**src/rtl/sipo_deserializer.sv**
```systemverilog
// sipo_deserializer: assembles N serial bits into a word and holds it in a
// one-word output buffer behind a valid/ready handshake.
module sipo_deserializer #(
    parameter int N = 8,
    parameter bit MSB_FIRST = 1'b1,
    localparam int CW = (N > 1) ? $clog2(N) : 1
) (
    input  logic          clk,
    input  logic          reset,
    input  logic          n_clr,
    input  logic          s_in,
    input  logic          s_valid,
    output logic          s_ready,
    output logic [N-1:0]  dout,
    output logic          dout_valid,
    input  logic          dout_ready,
    output logic [CW-1:0] bit_cnt
);
    typedef enum logic {EMPTY, FULL} state_t;
    state_t state;
    logic [N-1:0] sr;
    logic [N-1:0] nxt;
    logic hold;
    logic last;
    logic acc;
    generate
        if (N == 1) begin : g_one
            assign nxt = s_in;
        end else if (MSB_FIRST) begin : g_msb
            assign nxt = {sr[N-2:0], s_in};
        end else begin : g_lsb
            assign nxt = {s_in, sr[N-1:1]};
        end
    endgenerate
    assign last = (bit_cnt == CW'(N - 1));
    assign dout_valid = (state == FULL);
    // Only the word-completing bit stalls on a full, unconsumed buffer.
    assign s_ready = ~hold & n_clr & ~(dout_valid & ~dout_ready & last);
    assign acc = s_valid & s_ready;
    always_ff @(posedge clk or posedge reset) begin
        if (reset) begin
            sr      <= '0;
            bit_cnt <= '0;
            dout    <= '0;
            state   <= EMPTY;
            hold    <= 1'b1;
        end else begin
            hold <= 1'b0;
            if (!n_clr) begin
                sr      <= '0;
                bit_cnt <= '0;
                dout    <= '0;
                state   <= EMPTY;
            end else begin
                if (acc) begin
                    sr      <= nxt;
                    bit_cnt <= last ? '0 : bit_cnt + 1'b1;
                end
                if (acc && last) begin
                    dout  <= nxt;
                    state <= FULL;
                end else if (dout_valid && dout_ready) begin
                    state <= EMPTY;
                end
            end
        end
    end
endmodule

```
**config.mk**
```make
export PLATFORM = asap7
export DESIGN_NAME = sipo_deserializer
export DESIGN_NICKNAME = d
export VERILOG_FILES = /design/src/rtl/sipo_deserializer.sv
export SDC_FILE = /design/constraint.sdc
export NUM_CORES = 1
export LEC_CHECK = 0
export BUFFER_PORTS_ARGS = -buffer_cell BUFx2_ASAP7_75t_R
export CAP_MARGIN = 20
export CORE_ASPECT_RATIO = 1.4
export CORE_MARGIN = 1.2
export CORE_UTILIZATION = 60
export CORNER = BC
export DETAILED_ROUTE_END_ITERATION = 6
export PLACE_DENSITY = 0.95
export SETUP_SLACK_MARGIN = 30.0
export SYNTH_ARGS = -nofsm -noshare
export SYNTH_HDL_FRONTEND = slang
export SYNTH_SLANG_ARGS = --single-unit
export TNS_END_PERCENT = 20
```
**constraint.sdc**
```tcl
# times in ps, capacitances in fF
create_clock -name clk -period 257 [get_ports clk]
set_input_delay 64.25 -clock clk [delete_from_list [all_inputs] [get_ports clk]]
set_output_delay 64.25 -clock clk [all_outputs]
set_load 1 [all_outputs]
```
## After elaboration in Yosys (flattened, before gate mapping)

Index checks and enable logic that the tools add are counted.

| word-level totals | value |
|---|---|
| logic and storage cells | 30 |
| output and inout port bits | 13 |
| memory bits (read-only) | 0 |
| bits in writable memories | 0 |
| latch bits | 0 |
| memories kept | 0 |
| input bits | 6 |
| bits in registers | 20 |

| cells by class | value |
|---|---|
| muxes and demuxes | 10 |
| $add $sub $neg | 1 |
| reductions and logical operators | 2 |
| div/mod/pow operators | 0 |
| multipliers | 0 |
| eq/ne operators | 4 |
| shift operators | 0 |
| bitwise logic cells | 8 |
| magnitude comparators | 0 |

Operator list:

| operator | count |
|---|---|
| two-way mux 8 bit | 2 |
| two-way mux 7 bit | 2 |
| two-way mux 3 bit | 3 |
| AND 1 bit | 5 |
| != test 2 x 1 -> 1 bit (second input constant) | 2 |
| adder 3 x 1 -> 3 bit (second input constant) | 1 |
| equality test 3 bit (second input constant) | 1 |
| two-way mux 1 bit | 3 |
| != test 3 x 1 -> 1 bit (second input constant) | 1 |
| inverter 1 bit | 3 |
| logical AND 1 bit | 2 |

## Logic depth before layout (Yosys ltp)

| logic depth | value |
|---|---|
| word-level depth | 9 |
| depth in mapped cells | 4 |
| depth with buffers taken out | 3 |

## Worst setup path before layout

No wires, ideal clock.

| timing | value |
|---|---|
| path type | in2out |
| start | in dout_ready |
| end | out s_ready |
| stages on the path | 3 |
| path slack | 63.6 ps |
| arrival time | 129.1 ps |
| buffers on the path | 1 |
| data required time | 192.8 ps |
| cells stage by stage | OR5x1 BUFx6f AND3x1 |

| on the way | value |
|---|---|
| cells in the longest elaborated chain, start to end | 5 |

RTL lines:

| what | RTL line | source |
|---|---|---|
| start, declared | 16 | `input logic dout_ready,` |
| inverter 1 bit | 38 | `assign s_ready = ~hold & n_clr & ~(dout_valid & ~dout_ready & last);` |
| AND 1 bit (2 in a row) | 38 |  |
| inverter 1 bit | 38 |  |
| AND 1 bit | 38 |  |
| end, declared | 13 | `output logic s_ready,` |

Every way passes these cells.

## Worst setup path after layout

| timing | value |
|---|---|
| start | reg state (netlist: dout_valid) |
| end | out s_ready |

| on the way | value |
|---|---|
| cells in the longest elaborated chain, start to end | 4 |

RTL lines:

| what | RTL line | source |
|---|---|---|
| start, declared | 20 | `state_t state;` |
| start signal, assigned | 45 | `state <= EMPTY;` |
| start signal, assigned | 53 | `state <= EMPTY;` |
| start signal, assigned | 61 | `state <= FULL;` |
| AND 1 bit (2 in a row) | 38 |  |
| inverter 1 bit | 38 |  |
| AND 1 bit | 38 |  |

Every way passes these cells.

==> flow_summary_export.csv <==
group,metric,value,unit
run_status,status,"finished clean",
sta,rsz0062_at_grt,"false",
min_path,hold_start,"dout[1]$_DFFE_PP0P_",
pwr,switching_share,0.3426,
place,dp_slack,49.53,ps
pwr,switchingPower,50.26,µW
floorplanning,start_util,0.6357,
pwr,p_per_area,7930,mW/mm²
critical_path,crit_type,"reg2out",
route,antenna_left,0,
clocking,cts_setup_buffers,2,
route,vias,1003,
layout,layout.cells.non_filler,179,
pwr,power.share.clock,0.335,
floorplanning,placement_rows,21,
sta,period_share,0.8294,
floorplanning,io_pins,19,
yosys,yosysWarnings,1,
global_routing,first_global_vias,977,
pwr,leakage,0.007936,µW
route,remaining_drc_errors,0,
layout,syn_to_final_growth,23.45,%
floorplanning,die_height,8.314,µm
route,wl_m4,22,µm
place,dp_hpwl,190.2,µm
critical_path,cp-startpoint,"dout_valid$_DFFE_PP0P_",
critical_path,critPathMaxFanout,3,
layout,n_antenna_cell,0,
global_routing,grt_usage,0.06041,
sta,max_clock_freq,4692,MHz
critical_path,r2r-start,"hold$_DFF_PP1_",
min_path,hold_path.class,"reg2reg",
sta,slew_headroom,0.6131,
route,drtPass1Iterations,2,
yosys,syn_area_per_cell,0.1545,µm²
sta,finalHoldViolations,0,
sta,finClkSkew,2.808,ps
clocking,cts_resized,0,
clocking,clockRootBuffer,"BUFx2",
sta,layout_min_cycle_time,213.2,ps
pwr,seqPwrFrac,0.501,
clocking,cts.sinks,20,
place,placed_cells,173,
route,drt_iter0_markers,3,
route,routed_wirelength,247,µm
clocking,cts_max_path_buffers,2,
floorplanning,coreArea,23.58,µm²
layout,fin_area,18.50,µm²
place,place.gp.congestion,0.4889,
route,via_per_inst,5.603,
sta,postLayoutSetupSlackWorst,43.85,ps
sta,worst_pin_slew,123.8,ps
global_routing,grt-ovfl-total,0,
place,portBuffers,18,
global_routing,grt_pass1_wl,424,µm
pwr,power_frac_comb,0.164,
place,dpl_cell_area,18.02,µm²
sta,slew_violations,0,
critical_path,end_kind,"primary output",
yosys,synth_seq_cells,20,
yosys,synthCells,97,
yosys,synth_cell_types,19,
layout,num-nets-final,145,
sta,setup_violations,0,
route,wl_per_cell,1.380,µm
clocking,insertion_delay,34,ps
layout,drive_gt1_frac,0.2993,
run,drv_cap,0,
critical_path,critPathLaunchType,"flop",
pwr,ir_drop,3840,µV
clocking,clk_pin_slew_worst_paths,23,ps
route,m3_length,129,µm
yosys,syn_area,14.99,µm²
sta,timing.setup.tns,0,ps
pwr,power,146.7,µW
critical_path,crit_arrival,149,ps
yosys,seq_area_frac_synth,0.5058,
clocking,htreeDepth,1,
pwr,p_int,96.46,µW
clocking,holdBufCountCts,0,
clocking,cts-buffers-inserted,3,
global_routing,grt_max_degree,21,
route,wl_m2,84,µm
floorplanning,die_w,6.624,µm
critical_path,cp.required,193,ps
floorplanning,die_area,55.07,µm²
clocking,cts_tree,"done",
## routing by layer
metal	up-vias	track usage	share of wire
M1	388	-	-
M5	0	0.02799	0.045
M6	0	0	0
M7	-	0	0
M3	57	0.1227	0.52
M4	11	0.02114	0.089
M2	547	0.1245	0.34
## cells in the mapped netlist
cell,number,area (µm²)
AND2x2,2,0.1750
AND3x1,3,0.2624
AND4x1,8,0.8165
AO21x1,10,0.8748
AOI211x1,8,1.400
BUFx2,3,0.2187
BUFx6f,2,0.2916
DFFASRHQNx1,20,7.582
INVx1,21,0.9185
NAND2x1,2,0.1750
NAND2x2,1,0.1458
NAND3x2,1,0.2916
NOR3x2,1,0.2916
OA211x2,8,0.9331
OAI21x1,2,0.2333
OR2x2,2,0.1750
OR5x1,1,0.1166
TIEHIx1,1,0.04374
TIELOx1,1,0.04374
## worst max-delay path: stages, from the launching register on
cell	delay [ps]
DFFASRHQNx1	49
OR5x1	37
AND3x1	15
BUFx2	14
## worst paths after layout
kind | end | slack [ps] | cells past startpoint
worst max register to register | sr[6]$_DFFE_PP0P_ | 86 | 4
worst min-delay path | dout[1]$_DFFE_PP0P_ | 44 | 1
worst min register to register | dout[1]$_DFFE_PP0P_ | 44 | 1
worst max-delay path | s_ready | 44 | 3
min in group asynchronous | bit_cnt[0]$_DFFE_PP0P_ | 55 | 2
max in group asynchronous | hold$_DFF_PP1_ | 152 | 2
## sequential cells by signal, indices dropped and copies added, names as in the netlist
signal	cells
bit_cnt	3
dout	8
dout_valid	1
hold	1
sr	7
## logic make-up after synthesis
family,share of synthesized area
compound gates,0.2296
buf+inv,0.09533
simple gates,0.1634
flops,0.5058
other cells,0.005837
## area by class of cell
type,count,area (µm²)
Clock buffer,3,0.2187
Tap cell,42,1.225
Inverter,21,0.9185
Sequential cell,20,7.582
Tie cell,21,0.9185
Fill cell,111,5.074
Multi-Input combinational cell,49,5.890
Timing Repair Buffer,23,1.750
## power groups by stage
stage	Combinational [µW]	Clock, µW	Sequential, µW
floorplan	17.8	0	76.6
global placement	21.4	0	76.9
detailed placement	21.6	0	77.0
CTS	23.4	49.6	73.7
global route	25.4	53.4	73.7
finish	24.0	49.2	73.5
## metrics by stage
stage | hold slack, ps | utilization
after floorplan | 42.04 | -
after global placement | 43.51 | 0.7644
after detailed placement | 43.47 | 0.7644
after CTS | 43.98 | 0.7811
after global routing | 45.47 | 0.7848
final | 43.78 | 0.7848
## cells in the final DEF (no fill, tap or decap)
cell	count
INVx1	21
BUFx2	21
DFFASRHQNx1	20
TIEHIx1	20
AO21x1	10
OA211x2	8
AND4x1	8
AOI211x1	8
BUFx3	5
AND3x1	3
OR2x2	2
OAI21x1	2
NAND2x1	2
AND2x2	2
OR5x1	1
NAND2x2	1
NOR3x2	1
NAND3x2	1
TIELOx1	1
(Power assumes the default switching activity.)
